## src/rtl/conv_pkg.sv

```systemverilog
// Shared constants for the convolution normalise/pack path: widths, frame geometry
// and the reciprocal shift used for constant division.
package conv_pkg;

    localparam int unsigned IN_W  = 21;
    localparam int unsigned PIX_W = 8;
    localparam int unsigned IMG_W = 512;
    localparam int unsigned IMG_H = 512;

    // Shift that makes ceil(2^s/d) exact for (in_w+1)-bit dividends and any d below 2^PIX_W
    function automatic int unsigned recip_shift(input int unsigned in_w);
        return in_w + 1 + PIX_W;
    endfunction

    localparam int unsigned RECIP_SHIFT = recip_shift(IN_W);

endpackage

```

## src/rtl/norm_fifo.sv

```systemverilog
// Synchronous show-ahead FIFO with occupancy output; a write when full is taken
// only alongside a read in the same cycle.
module norm_fifo #(
    parameter  int unsigned DEPTH = 16,
    parameter  int unsigned W     = conv_pkg::PIX_W,
    localparam int unsigned CNT_W = $clog2(DEPTH) + 1
) (
    input  logic             clk_i,
    input  logic             rst_i,
    input  logic             wr_en_i,
    input  logic [W-1:0]     wr_data_i,
    input  logic             rd_en_i,
    output logic [W-1:0]     rd_data_o,
    output logic             empty_o,
    output logic             full_o,
    output logic [CNT_W-1:0] count_o
);

    localparam int unsigned AW = $clog2(DEPTH);

    logic [W-1:0]     mem_q [DEPTH];
    logic [AW-1:0]    wr_ptr_q, rd_ptr_q;
    logic [CNT_W-1:0] count_q;
    logic             do_rd, do_wr;

    assign empty_o   = (count_q == '0);
    assign full_o    = (count_q == CNT_W'(DEPTH));
    assign count_o   = count_q;
    assign rd_data_o = mem_q[rd_ptr_q];
    assign do_rd     = rd_en_i && !empty_o;
    assign do_wr     = wr_en_i && (!full_o || do_rd);

    always_ff @(posedge clk_i) begin
        if (rst_i) begin
            wr_ptr_q <= '0;
            rd_ptr_q <= '0;
            count_q  <= '0;
        end else begin
            if (do_wr) wr_ptr_q <= wr_ptr_q + AW'(1);
            if (do_rd) rd_ptr_q <= rd_ptr_q + AW'(1);
            count_q <= count_q + CNT_W'(do_wr) - CNT_W'(do_rd);
        end
    end

    // Storage needs no reset; occupancy alone decides what is visible
    always_ff @(posedge clk_i) begin
        if (!rst_i && do_wr) mem_q[wr_ptr_q] <= wr_data_i;
    end

endmodule

```

## src/rtl/conv_norm_pack.sv

```systemverilog
// Normalises a convolution sum by DIVISOR (reciprocal multiply + shift), saturates to
// 8 bits and buffers pixels in a show-ahead FIFO. Define NORM_ROUND_EN for round-to-nearest.
module conv_norm_pack #(
    parameter int unsigned IN_W       = conv_pkg::IN_W,
    parameter int unsigned DIVISOR    = 25,
    parameter int unsigned IMG_W      = conv_pkg::IMG_W,
    parameter int unsigned IMG_H      = conv_pkg::IMG_H,
    parameter int unsigned FIFO_DEPTH = 16
) (
    input  logic                       axi_clk,
    input  logic                       axi_reset,
    input  logic                       i_data_valid,
    input  logic [IN_W-1:0]            i_data,
    input  logic                       i_data_ready,
    output logic                       o_data_valid,
    output logic [conv_pkg::PIX_W-1:0] o_data,
    output logic                       o_fifo_afull,
    output logic                       o_overflow,
    output logic                       o_frame_done
);

    localparam int unsigned PIX_W  = conv_pkg::PIX_W;
    localparam int unsigned SHIFT  = conv_pkg::recip_shift(IN_W);
    localparam int unsigned DIV_W  = IN_W + 1;
    localparam int unsigned MUL_W  = SHIFT + 1;
    localparam int unsigned PROD_W = DIV_W + MUL_W;
    localparam int unsigned Q_W    = PROD_W - SHIFT;
    localparam int unsigned CNT_W  = $clog2(FIFO_DEPTH) + 1;
    localparam int unsigned COL_W  = $clog2(IMG_W + 1);
    localparam int unsigned ROW_W  = $clog2(IMG_H + 1);

    localparam logic [MUL_W-1:0] RECIP =
        MUL_W'(((64'd1 << SHIFT) + 64'(DIVISOR) - 64'd1) / 64'(DIVISOR));
`ifdef NORM_ROUND_EN
    localparam logic [DIV_W-1:0] BIAS = DIV_W'(DIVISOR / 2);
`else
    localparam logic [DIV_W-1:0] BIAS = '0;
`endif

    logic [PROD_W-1:0] prod_d, prod_q;
    logic              s1_valid_q, s2_valid_q;
    logic [Q_W-1:0]    quot;
    logic [PIX_W-1:0]  pix_d, pix_q;
    logic [PIX_W-1:0]  fifo_head;
    logic              fifo_empty, fifo_full, handshake, frame_last;
    logic [CNT_W-1:0]  fifo_count;
    logic [COL_W-1:0]  col_d, col_q;
    logic [ROW_W-1:0]  row_d, row_q;
    logic              overflow_d, overflow_q;

    assign prod_d = PROD_W'(DIV_W'(i_data) + BIAS) * PROD_W'(RECIP);
    assign quot   = Q_W'(prod_q >> SHIFT);
    assign pix_d  = (|quot[Q_W-1:PIX_W]) ? '1 : PIX_W'(quot);

    // Stage 1 multiplies, stage 2 shifts and saturates
    always_ff @(posedge axi_clk) begin
        if (axi_reset) begin
            prod_q     <= '0;
            s1_valid_q <= 1'b0;
            pix_q      <= '0;
            s2_valid_q <= 1'b0;
        end else begin
            s1_valid_q <= i_data_valid;
            s2_valid_q <= s1_valid_q;
            if (i_data_valid) prod_q <= prod_d;
            if (s1_valid_q)   pix_q  <= pix_d;
        end
    end

    norm_fifo #(
        .DEPTH (FIFO_DEPTH),
        .W     (PIX_W)
    ) u_fifo (
        .clk_i     (axi_clk),
        .rst_i     (axi_reset),
        .wr_en_i   (s2_valid_q),
        .wr_data_i (pix_q),
        .rd_en_i   (handshake),
        .rd_data_o (fifo_head),
        .empty_o   (fifo_empty),
        .full_o    (fifo_full),
        .count_o   (fifo_count)
    );

    assign o_data_valid = !fifo_empty;
    assign o_data       = fifo_empty ? '0 : fifo_head;
    assign handshake    = o_data_valid && i_data_ready;
    assign o_fifo_afull = (fifo_count >= CNT_W'(FIFO_DEPTH - 3));
    assign frame_last   = (col_q == COL_W'(IMG_W - 1)) && (row_q == ROW_W'(IMG_H - 1));
    assign o_frame_done = handshake && frame_last;
    assign o_overflow   = overflow_q;

    // Raster position of the next pixel to leave, plus the sticky drop flag
    always_comb begin
        col_d      = col_q;
        row_d      = row_q;
        overflow_d = overflow_q | (s2_valid_q && fifo_full && !handshake);
        if (handshake) begin
            if (col_q == COL_W'(IMG_W - 1)) begin
                col_d = '0;
                row_d = (row_q == ROW_W'(IMG_H - 1)) ? '0 : row_q + ROW_W'(1);
            end else begin
                col_d = col_q + COL_W'(1);
            end
        end
    end

    always_ff @(posedge axi_clk) begin
        if (axi_reset) begin
            col_q      <= '0;
            row_q      <= '0;
            overflow_q <= 1'b0;
        end else begin
            col_q      <= col_d;
            row_q      <= row_d;
            overflow_q <= overflow_d;
        end
    end

endmodule

```

## config.mk

```make
export PLATFORM = ihp-sg13g2
export DESIGN_NAME = conv_norm_pack
export DESIGN_NICKNAME = d
export VERILOG_FILES = /design/src/rtl/conv_pkg.sv /design/src/rtl/norm_fifo.sv /design/src/rtl/conv_norm_pack.sv
export SDC_FILE = /design/constraint.sdc
export NUM_CORES = 1
export LEC_CHECK = 0
export BUFFER_PORTS_ARGS = -buffer_cell sg13g2_buf_2
export CAP_MARGIN = 15
export CELL_PAD_IN_SITES_DETAIL_PLACEMENT = 0
export CELL_PAD_IN_SITES_GLOBAL_PLACEMENT = 1
export CORE_MARGIN = 35
export CORE_UTILIZATION = 45
export CTS_BUF_LIST = sg13g2_buf_2
export CTS_CLUSTER_DIAMETER = 150
export DETAILED_ROUTE_END_ITERATION = 16
export PLACE_DENSITY_LB_ADDON = 0.1
export RECOVER_POWER = 25
export SYNTH_ARGS = -nofsm -noshare
export SYNTH_HDL_FRONTEND = slang
export SYNTH_SLANG_ARGS = --single-unit
```

## constraint.sdc

```tcl
create_clock -name axi_clk -period 4.1 [get_ports axi_clk]
set_input_delay 0.615 -clock axi_clk [delete_from_list [all_inputs] [get_ports axi_clk]]
set_output_delay 0.615 -clock axi_clk [all_outputs]
set_load 0.05 [all_outputs]
```

# == Word-level counts from Yosys, hierarchy flattened ==
# Memory sizes are Yosys's and may differ from the RTL's. A register that Yosys moved wholly into a read port is not among the register bits.
# Cells that the tools add are included.
# word_totals
regBits,97
n_memories,1
ram_bits,128
out_inout_bits,12
wordCells,47
# classes
n_mux,8
multipliers,1
eq_ne,3
reduce_logical,16
bitwise_logic,1
order_cmp,1
n_addsub,6
# memory_table
name,depth,width,rd,rd_ports_with_merged_regs,wr,line_no,source
u_fifo.mem_q,16,8,1,1,1,norm_fifo.sv:21,logic [W-1:0] mem_q [DEPTH];
# op_table
cell,count
multiplier 21 x 26 -> 47 bit (second input constant),1
adder 10 x 1 -> 10 bit (second input constant),2
equality test 10 x 9 -> 1 bit (second input constant),2
2-to-1 mux 10 bit,2
2-to-1 mux 8 bit,2
OR reduction 15 bit,1
adder 4 x 1 -> 4 bit (second input constant),2
logical AND 1 bit,8
2-to-1 mux 4 bit,2
adder 5 x 1 -> 5 bit,1
equality test 5 bit (second input constant),1
>= comparator 5 x 4 -> 1 bit (second input constant),1
logical NOT 5 bit,1
subtractor 5 x 1 -> 5 bit,1
logical NOT 1 bit,4
2-to-1 mux 1 bit,2
AND reduction 2 bit,1
logical OR 1 bit,1
bitwise OR 1 bit,1

# == Logic depth before layout (Yosys ltp) ==
# Gate-level depths: netlist of the first run.
# logic_depth
word_depth,9
depth_mapped,29
mapped_depth_nobuf,21

# == Hierarchy ==
# From an unflattened synthesis of the first run, not the netlist that was laid out.
# unflattened
cells_unflattened,3381
area_unflattened_um2,44351.6
# modules_own_cells
module,seq_area_each_um2,area_per_inst_um2,n_inst,cells_per_inst
conv_norm_pack,2351.5,31765.7,1,2892
norm_fifo,7103.4,12585.9,1,489

# == Least setup slack after synthesis of the first run ==
# OpenSTA, ideal clock, no wires.
# synth_timing
path_kind,input-to-reg
startpoint,in i_data[5]
endpoint,reg prod_q[44]
required_time_ns,3.961
arrival_ns,3.638
path_stages,28
setup_ns,0.139
path_buffers,7
slack_ns,0.323
path_cell_list,buf_2 > nor2b_1 > buf_2 > mux2_1 > a21o_1 > buf_2 > nand3_1 > and3_1 > buf_1 > a21o_1 > buf_1 > a21oi_1 > or4_1 > and4_1 > a221oi_1 > buf_2 > xnor2_1 > or3_1 > buf_1 > a21o_1 > a21oi_1 > a21o_1 > a21o_1 > a21o_1 > nand2b_1 > a21oi_1 > mux2_1 > a221oi_1
# synth_via
elab_chain_len,1
# synth_lines
item,line_no,source
start: declaration,conv_norm_pack.sv:13,"input logic [IN_W-1:0] i_data,"
multiplier 21 x 26 -> 47 bit,conv_norm_pack.sv:51,assign prod_d = PROD_W'(DIV_W'(i_data) + BIAS) * PROD_W'(RECIP);
end signal: assignment,conv_norm_pack.sv:65,if (i_data_valid) prod_q <= prod_d;
end: declaration,conv_norm_pack.sv:40,"logic [PROD_W-1:0] prod_d, prod_q;"
# No other way between the ends.
# A chain may end at the register's enable or synchronous reset.

# == Final worst setup path of the first run ==
# layout_timing
startpoint,in i_data[7]
endpoint,reg prod_q[32]
# Same word-level chain as after synthesis.

==> metrics.csv, run 1 <==
metric,value,unit
run_status,"complete, but fails checks",
violations,max-fanout violations,
clock_latency,470,ps
postCtsHoldBufs,0,
drv_fanout,1,
cts_buffers,49,
relSlewSlack,70.2,%
final_cell_mix,"893 x buf_1, 303 x xnor2_1, 301 x nor2_1",
whs,291,ps
skew,28.6,ps
drive_gt1_share,7.43,%
grt_pass1_vias,26200,
rows,81,
antenna_found_initial,1,
viasPerCell,6.19,
htreeDepth,5,
die_h,379,um
final_util,53.4,%
intPower,0.00661,W
cts-root-buf,buf_2,
power_switching,0.00492,W
yosysSeqAreaShare,22.0,%
drt-metal2-wl,56.7,mm
max_freq,0.256,GHz
placed_area,49900,sq um
n_tap_cell,0,
powerDensity,228,nW/um^2
grt_usage,9.98,%
cpMostUsedCell,buf_1,
hold-path-endpoint,row_q[9],
ant_nets,0,
drtIter0Drc,1747,
yosysUniqueCellTypes,37,
start_util,45.5,%
vias,26600,
clockPowerShare,5.6,%
place_hpwl,98.1,mm
crit_required,4430,ps
gp_congestion,0.526,
crit_family,compound AO/OA/AOI/OAI gates,
switching_share,42.7,%
seqPwrFrac,23.9,%
maxCapViolations,0,
slowest_delay,250,ps
synth_seq_cells,193,
timing.final.crit_share,95.2,%
slowest_stage,and3_2,
die_area,144000,sq um
yosysWarnings,1,
r2r_slack,1580,ps
fillers,5695,
peakVddDrop,8.35,mV
ios,37,
diodes,0,
hp-class,reg2reg,
routedWlPerCell,26.6,um
drv_slew,0,
setup_viol,0,
wl,114,mm
finalSetupTns,0,ps
leakage,2960,nW
grt_first_pass_wirelength,173,mm
syn_area_per_cell,12.9,sq um
drc_errors,0,
worstMarginPinSlew,747,ps
rr_worst_depth,13,
critPathKind,in2reg,
netlist_area,43100,sq um
metal3_length,49.0,mm
syn_inst,3335,
grt_max_degree,17,
overflow,0,
worstPathArrival,4240,ps
firstDrtPassIters,5,
layout_commonest_cell,buf_1,
cts_buffer_depth,3,
clk_pin_slew_worst_paths,70,ps
ys.flop_type,dfrbpq_1,
cts_tree,done,
final_area,50500,sq um
routed-wl-metal4,8.14,mm
cp_num_buf_inv,10,
r2r_start,u_fifo.count_o[1],
hold_viol_final,0,
critPathMaxFanout,8,
cp-end-kind,flop,
r2r-end,row_q[8],
fin_crit,3900,ps
combPwrFrac,70.5,%
fin_nets,4320,
areaGrowthSynthToFinish,17.4,%
core_area,94600,sq um
cts_sinks,193,
die_w,379,um
hold_path_depth,2,
portBuffers,36,
start_kind,input pin,
min_from,row_q[9],
[synth_stat cells, types with 20 or more instances]
master / count / area, sq um
nand2b_1: 93 / 844
nand2_1: 288 / 2090
buf_4: 37 / 537
xnor2_1: 303 / 4400
nand3_1: 124 / 1120
buf_8: 24 / 566
nor2_1: 302 / 2190
and2_1: 82 / 744
a21o_1: 84 / 1070
nor2b_1: 74 / 671
o21ai_1: 279 / 2530
a21oi_1: 240 / 2180
inv_1: 67 / 365
nor4_1: 31 / 337
a221oi_1: 87 / 1260
dfrbpq_1: 193 / 9450
nand4_1: 35 / 381
nand3b_1: 24 / 305
nor3_1: 75 / 680
or2_1: 60 / 544
and4_1: 20 / 290
buf_1: 293 / 2130
a22oi_1: 81 / 879
and3_1: 26 / 330
xor2_1: 98 / 1420
mux4_1: 40 / 1520
mux2_1: 167 / 3030
buf_2: 66 / 599
or3_1: 22 / 279
[routing by layer]
layer   vias to the layer above  part of all wire, %  global-route usage [%]
Metal1                    13300                    -                       -
Metal3                     1013                   43                    15.7
Metal2                    12200                   50                    24.3
Metal4                       21                  7.1                   0.711
Metal5                        -                 0.26                  0.0733
[through the flow]
stage | cells | setup WS [ps] | power, W
2_1_floorplan | 3527 | 323 | 0.00798
3_3_place_gp | 4233 | -218 | 0.0106
3_5_place_dp | 4234 | -410 | 0.0108
4_1_cts | 4284 | 78.1 | 0.0115
5_1_grt | 4294 | -36.5 | 0.0125
6_report | 4294 | 197 | 0.0115
[what timing repair did]
action | CTS | global route
setup buffers | 0 | 10
hold endpoints to repair | 0 | 0
setup endpoints to repair | 0 | 12
resized for setup | 0 | 22
[state kept, by name, indices dropped and copies added (netlist names), named ones only]
register         flops
row_q               10
u_fifo.mem_q       128
prod_q              17
u_fifo.count_o       5
o_overflow           1
u_fifo.wr_ptr_q      4
pix_q                8
s1_valid_q           1
u_fifo.rd_ptr_q      4
s2_valid_q           1
col_q               10
[cell families after synthesis]
group / Yosys count / synth area share (%)
flip-flops: 193 / 22.0
multiplexers: 207 / 10.6
buffers and inverters: 487 / 9.74
XOR/XNOR: 401 / 13.5
AND/OR/NAND/NOR: 1273 / 25.7
AO/OA/AOI/OAI: 773 / 18.5
other: 1 / 0.0169
[layout make-up]
class	count	area [sq um]	area share, %
Sequential cell	193	9450	18.7
Inverter	67	365	0.722
Multi-Input combinational cell	2654	29500	58.4
Clock buffer	49	445	0.880
Tie cell	193	1400	2.77
Clock inverter	1	5.44	0.0108
Timing Repair Buffer	1137	9360	18.5
[worst reg2reg max path, delay by kind of cell, from the launching register on]
kind / cells / stage delay [ps]
and+or+nand+nor: 12 / 2040
AOI/OAI and AO/OA: 1 / 90
DFF: 1 / 250
[power by group through the flow]
stage	Clock (W)	Combinational, W	Sequential (W)
floorplan	0	0.00522	0.00276
finish	0.000649	0.00814	0.00275
global route	0.000736	0.00901	0.00276
CTS	0.000659	0.00804	0.00275
detailed placement	0	0.00801	0.00280
global placement	0	0.00783	0.00280
[worst max-delay path by stage]
| stage | end | startpoint | cells past startpoint |
|---|---|---|---|
| detailed placement | prod_q[44] | i_data[17] | 28 |
| global route | prod_q[44] | i_data[17] | 28 |
| CTS | prod_q[44] | i_data[17] | 28 |
| floorplan | prod_q[44] | i_data[5] | 28 |
| finish | prod_q[32] | i_data[7] | 30 |
| global placement | prod_q[44] | i_data[17] | 27 |
(Power assumes the default switching activity.)
==> inputs of run 2 (changes only) <==
Settings changed: CELL_PAD_IN_SITES_DETAIL_PLACEMENT 0 to 2, CELL_PAD_IN_SITES_GLOBAL_PLACEMENT 1 to 2, CORE_UTILIZATION 45 to 43.
==> run 2 against run 1 <==
The flow finishes with violations (max-fanout violations, negative setup slack). Utilization fell by 0.62 points. Combinational power rose by 15%. Maximum frequency fell by 8.6%. Critical path depth fell by 2. Power rose by 11%. Global-route usage rose by 2.7 points.
==> metrics.csv, run 2 (synthesis results as in run 1) <==
metric,value,unit,change
run_status,"complete, but fails checks",,
violations,"max-fanout violations, negative setup slack",,
n_tap_cell,0,,unchanged
drt-metal2-wl,89.4,mm,+58%
hold_viol_final,0,,unchanged
cts_tree,done,,
ios,37,,unchanged
overflow,0,,unchanged
p_total,0.0128,W,+11%
r2r-end,row_q[8],,
final_cell_mix,"955 x buf_1, 303 x xnor2_1, 293 x nor2_1",,
whs,295,ps,+4.23 ps
viasPerCell,7.07,,+14%
grt_first_pass_wirelength,222,mm,+29%
worst_slack,-169,ps,-366 ps
fin_crit,4270,ps,+366 ps
cts_buffer_depth,3,,unchanged
place_hpwl,128,mm,+31%
cts-root-buf,buf_2,,
regMostFlops,u_fifo.mem_q,,
metal3_length,61.6,mm,+26%
die_w,386,um,+1.9%
drive_gt1_share,9.28,%,+1.9 points
core_area,98000,sq um,+3.6%
antenna_found_initial,1,,unchanged
max_freq,0.234,GHz,-8.6%
routed-wl-metal4,20.0,mm,+150%
htreeDepth,5,,unchanged
clock_latency,480,ps,about the same
hold_path_depth,2,,unchanged
areaGrowthSynthToFinish,20.1,%,
grt_usage,12.6,%,+2.7 points
min_from,row_q[9],,
reg.largest.list,"u_fifo.mem_q: 128 flops, prod_q: 17 flops",,
diodes,0,,unchanged
r2r_start,u_fifo.count_o[1],,
cp-end-kind,flop,,
vias,31200,,+17%
grt_pass1_vias,29100,,+11%
critPathKind,in2reg,,
ant_nets,0,,unchanged
drv_fanout,1,,unchanged
firstDrtPassIters,5,,unchanged
die_area,149000,sq um,+3.8%
layout_commonest_cell,buf_1,,
worstPathArrival,4610,ps,+370 ps
start_util,43.9,%,-1.6 points
leakage,3040,nW,+2.9%
rsz0062_at_grt,yes,,
r2r_slack,1540,ps,-40 ps
peakVddDrop,9.28,mV,+11%
cts_buffers,49,,unchanged
portBuffers,36,,unchanged
start_kind,input pin,,
fin_nets,4432,,+2.6%
crit_required,4440,ps,about the same
grt_max_degree,17,,unchanged
drtIter0Drc,2920,,+67%
clk_pin_slew_worst_paths,60,ps,about the same
worstMarginPinSlew,816,ps,+69.7 ps
rows,82,,+1.2%
setup_viol,12,,+12
timing.final.crit_share,104,%,+8.9 points
powerDensity,248,nW/um^2,+8.6%
gp_congestion,0.526,,about the same
hp-class,reg2reg,,
relSlewSlack,67.4,%,-2.8 points
hold-path-endpoint,row_q[9],,
place_inst,4282,,+1.1%
rr_worst_depth,13,,unchanged
postCtsHoldBufs,0,,unchanged
skew,27.0,ps,-1.60 ps
routedWlPerCell,38.8,um,+46%
drv_slew,0,,unchanged
largest_reg_flops,128,,unchanged
die_h,386,um,+1.9%
wl,171,mm,+50%
drc_errors,0,,unchanged
fin_cells,4406,,+2.6%
cts_sinks,193,,unchanged
maxCapViolations,0,,unchanged
critPathMaxFanout,7,,-1
## run 2: cell count changes in the layout (fill, tap and decap cells not counted), moves of 5 or more
cell and change:
a21oi_1 -8, buf_8 +6, buf_1 +62, a21oi_2 +8
nor4_1 -5, buf_2 +40, nor4_2 +5, nor2_1 -8
nor2_2 +8
## run 2: how the worst max path moves through the flow
stage / start / endpoint / slack (ps) / depth (start not counted)
3_3_place_gp: i_data[7] / prod_q[45] / -220 / 25
4_1_cts: i_data[15] / prod_q[45] / 30 / 27
6_report: i_data[8] / prod_q[45] / -170 / 28
2_1_floorplan: i_data[5] / prod_q[44] / 320 / 28
3_5_place_dp: i_data[6] / prod_q[45] / -580 / 25
5_1_grt: i_data[7] / prod_q[45] / -320 / 28
## run 2: final cells by class
class                      instances  area (sq um)
fill                            6690         46300
timing repair buffer            1249         10400
sequential                       193          9450
inverter                          67           370
multi-input combinational       2654         29700
clock inverter                     1          5.44
tie                              193          1400
clock buffer                      49           445
## run 2: what timing repair did
| action | CTS | global route |
|---|---|---|
| gates resized for setup | 2 | 104 |
| setup buffers | 3 | 72 |
| setup endpoints to repair | 3 | 16 |
| pin swaps | 1 | 74 |
## run 2: per-layer routing
metal | part of all wire (%) | track usage, %
Metal3 | 36 | 17.1
Metal4 | 12 | 1.52
Metal2 | 52 | 33.8
Metal5 | 0.084 | 0
## run 2: per-stage QoR
| step | setup WS (ps) | setup TNS [ps] | cell area (sq um) | util (%) |
|---|---|---|---|---|
| finish | -169 | -759 | 51700 | 52.8 |
| global route | -315 | -2910 | 51700 | 52.8 |
| CTS | 26.8 | 0 | 50800 | 51.8 |
| detailed placement | -578 | -6530 | 50300 | 51.3 |
| global placement | -216 | -1650 | 50300 | 51.3 |
| floorplan | 323 | 0 | 44500 | - |
## run 2: report_power, final
| part | switching [W] | internal [W] | total [W] |
|---|---|---|---|
| clock network | 0.000427 | 0.000238 | 0.000667 |
| registers | 0.0000710 | 0.00269 | 0.00276 |
| logic | 0.00556 | 0.00384 | 0.00940 |
| total | 0.00606 | 0.00676 | 0.0128 |
## run 2: critical path, cell delays in order
cell	delay [ps]
buf_2	90
buf_4	140
xor2_1	190
buf_2	200
nand2_1	110
o21ai_1	200
buf_1	170
nand2_1	90
and3_2	170
and3_1	150
o21ai_1	230
nand4_1	170
and4_1	170
buf_1	100
buf_1	90
buf_1	80
buf_1	80
a21oi_1	170
a221oi_1	130
o21ai_1	180
a21o_1	200
nor2_1	50
a221oi_1	160
o21ai_1	170
buf_2	130
a221oi_1	170
xor2_1	150
a21oi_1	70
==> inputs of run 3 (changes only) <==
Settings changed: ABC_AREA set to 1, BUFFER_PORTS_ARGS -buffer_cell sg13g2_buf_2 to not set, CORE_UTILIZATION 43 to 41, DONT_BUFFER_PORTS set to 1.
==> run 3 against run 2 <==
The flow finishes with violations (max-fanout violations). Synthesized area is 18% lower. Cell count is 26% lower. Sequential cell count stayed put. Largest cell class unchanged. Largest power group unchanged. Highest routed layer unchanged.
==> metrics.csv, run 3 <==
metric,value,unit,change
run_status,"complete, but fails checks",,
violations,max-fanout violations,,
setup_viol,0,,-12
clock_latency,470,ps,about the same
final_util,43.0,%,-9.7 points
ant_nets,0,,unchanged
clockPowerShare,6.9,%,+1.7 points
firstDrtPassIters,5,,unchanged
drive_gt1_share,7.35,%,-1.9 points
grt_pass1_vias,20700,,-29%
slowest_stage,o21ai_1,,
combPwrFrac,65.0,%,-8.3 points
crit_required,4440,ps,about the same
powerDensity,270,nW/um^2,+9.0%
hold_viol_final,0,,unchanged
skew,21.2,ps,-5.80 ps
reg.largest.list,"u_fifo.mem_q: 128 flops, prod_q: 17 flops",,
power_switching,0.00470,W,-22%
r2r_slack,1660,ps,+120 ps
critPathMaxFanout,11,,+4
maxCapViolations,0,,unchanged
portBuffers,0,,-100%
routedWlPerCell,28.1,um,-28%
postCtsHoldBufs,0,,unchanged
cts-root-buf,buf_2,,
ios,37,,unchanged
viasPerCell,6.03,,-15%
switching_share,48.0,%,+0.79 points
vias,19800,,-37%
hp-class,in2reg,,
min_from,axi_reset,,
overflow,0,,unchanged
synth_top_area_share,26.9,%,+4.9 points
hold_path_depth,1,,-1
yosysWarnings,1,,unchanged
die_w,363,um,-6.1%
synth_area_leaders,"dfrbpq_1 27%, nand2_1 14%, xnor2_1 9.5%",,
rows,76,,-7.3%
core_area,84100,sq um,-14%
seqCellArea,9450,sq um,unchanged
diodes,0,,unchanged
areaGrowthSynthToFinish,2.80,%,
peakVddDrop,9.54,mV,+2.8%
r2r_start,u_fifo.count_o[1],,
layout_commonest_cell,nand2_1,,
drv_slew,0,,unchanged
start_util,41.9,%,-2.1 points
wl,92.1,mm,-46%
relSlewSlack,65.3,%,-2.2 points
antenna_found_initial,1,,unchanged
n_tap_cell,0,,unchanged
htreeDepth,5,,unchanged
r2r-end,row_q[9],,
ys.flop_type,dfrbpq_1,,
worstMarginPinSlew,870,ps,+54.1 ps
fin_crit,3690,ps,-576 ps
drc_errors,0,,unchanged
synth_most_common_cell,nand2_1,,
netlist_area,35200,sq um,-18%
multi_input_area,22000,sq um,-26%
place_hpwl,79.6,mm,-38%
cts_sinks,193,,unchanged
die_area,132000,sq um,-12%
grt_max_degree,40,,+23
leakage,3000,nW,-1.5%
fillers,6155,,-8.0%
yosysSeqAreaShare,26.9,%,+4.9 points
largest_reg_flops,128,,unchanged
yosysTopAreaCell,dfrbpq_1,,
cts_tree,done,,
rr_worst_depth,26,,+13
die_h,363,um,-6.1%
post-cts-setup-buffers,0,,-3
drv_fanout,1,,unchanged
rsz0062_at_grt,no,,
start_kind,input pin,,
worstPathArrival,4040,ps,-570 ps
final_cell_mix,"670 x nand2_1, 351 x inv_1, 278 x o21ai_1",,
cpMostUsedCell,nand2_1,,
yosysUniqueCellTypes,36,,-2.7%
whs,202,ps,-92.9 ps
critPathKind,in2reg,,
netlist_top_cells_count,"670 x nand2_1, 351 x inv_1, 278 x o21ai_1, 248 x nor2_1, 233 x nand3_1",,
grt_first_pass_wirelength,142,mm,-36%
grt_usage,8.93,%,-3.7 points
seqPwrFrac,28.1,%,+6.6 points
clk_pin_slew_worst_paths,80,ps,+20 ps
slowest_delay,420,ps,+190 ps
intPower,0.00508,W,-25%
syn_inst,3080,,-7.6%
fin_nets,3304,,-25%
regMostFlops,u_fifo.mem_q,,
drtIter0Drc,1036,,-65%
cts_buffers,49,,unchanged
cts_buffer_depth,3,,unchanged
syn_area_per_cell,11.4,sq um,-11%
gp_congestion,0.479,,-9.0%
max_freq,0.271,GHz,+16%
synth_seq_cells,193,,unchanged
cp-end-kind,flop,,
timing.final.crit_share,90.1,%,-14 points
hold-path-endpoint,col_q[0],,
## run 3: logic make-up after synthesis
family                 after synthesis  synth area share, %
buffers and inverters              531                 10.8
other                                1               0.0206
XOR/XNOR                           299                 12.3
flip-flops                         193                 26.9
AND/OR/NAND/NOR                   1486                 34.5
AO/OA/AOI/OAI                      570                 15.5
## run 3: metal layers
layer | vias up | routed length, um | track usage (%)
Metal5 | - | 14 | 0
Metal4 | 2 | 3590 | 0.215
Metal3 | 404 | 33800 | 12.0
Metal2 | 9266 | 54700 | 24.8
Metal1 | 10100 | - | -
## run 3: critical path, delay by kind of cell
| family | cells | cell delay (ps) |
|---|---|---|
| compound gates | 4 | 780 |
| xor+xnor | 5 | 840 |
| simple gates | 20 | 1810 |
## run 3: worst max-delay path by stage
stage / end / depth (start not counted) / start
after detailed placement: prod_q[45] / 29 / i_data[16]
after global placement: prod_q[45] / 29 / i_data[16]
final: prod_q[45] / 29 / i_data[16]
after global routing: prod_q[45] / 31 / i_data[16]
after floorplan: prod_q[46] / 33 / i_data[17]
after CTS: o_frame_done / 26 / u_fifo.count_o[1]
## run 3: layout make-up
type | instances | share of cell area [%]
clock inverter | 1 | 0.0150
multi-input combinational | 2355 | 60.7
clock buffer | 49 | 1.23
inverter | 387 | 6.09
timing repair buffer | 100 | 2.01
tie | 193 | 3.87
sequential | 193 | 26.1
## run 3: per-stage QoR
step	total power [W]	std cells	setup WS, ps	setup TNS [ps]	instance area, sq um
finish	0.00978	3278	407	0	36200
global route	0.0107	3278	11.8	0	36200
CTS	0.00982	3278	110	0	36200
detailed placement	0.00917	3228	-123	-210	35700
global placement	0.00890	3228	24.9	0	35700
floorplan	0.00770	3272	865	0	36600
## run 3: timing repair
item                                    CTS  global route
hold endpoints to repair                  0             0
endpoints found under the setup margin    0             2
resized for setup                         0             3
## run 3: power groups by stage
| stage | combinational, W | sequential [W] | clock (W) |
|---|---|---|---|
| 2_1_floorplan | 0.00493 | 0.00277 | 0 |
| 3_3_place_gp | 0.00611 | 0.00280 | 0 |
| 3_5_place_dp | 0.00637 | 0.00280 | 0 |
| 4_1_cts | 0.00638 | 0.00275 | 0.000687 |
| 5_1_grt | 0.00716 | 0.00275 | 0.000757 |
| 6_report | 0.00636 | 0.00275 | 0.000675 |
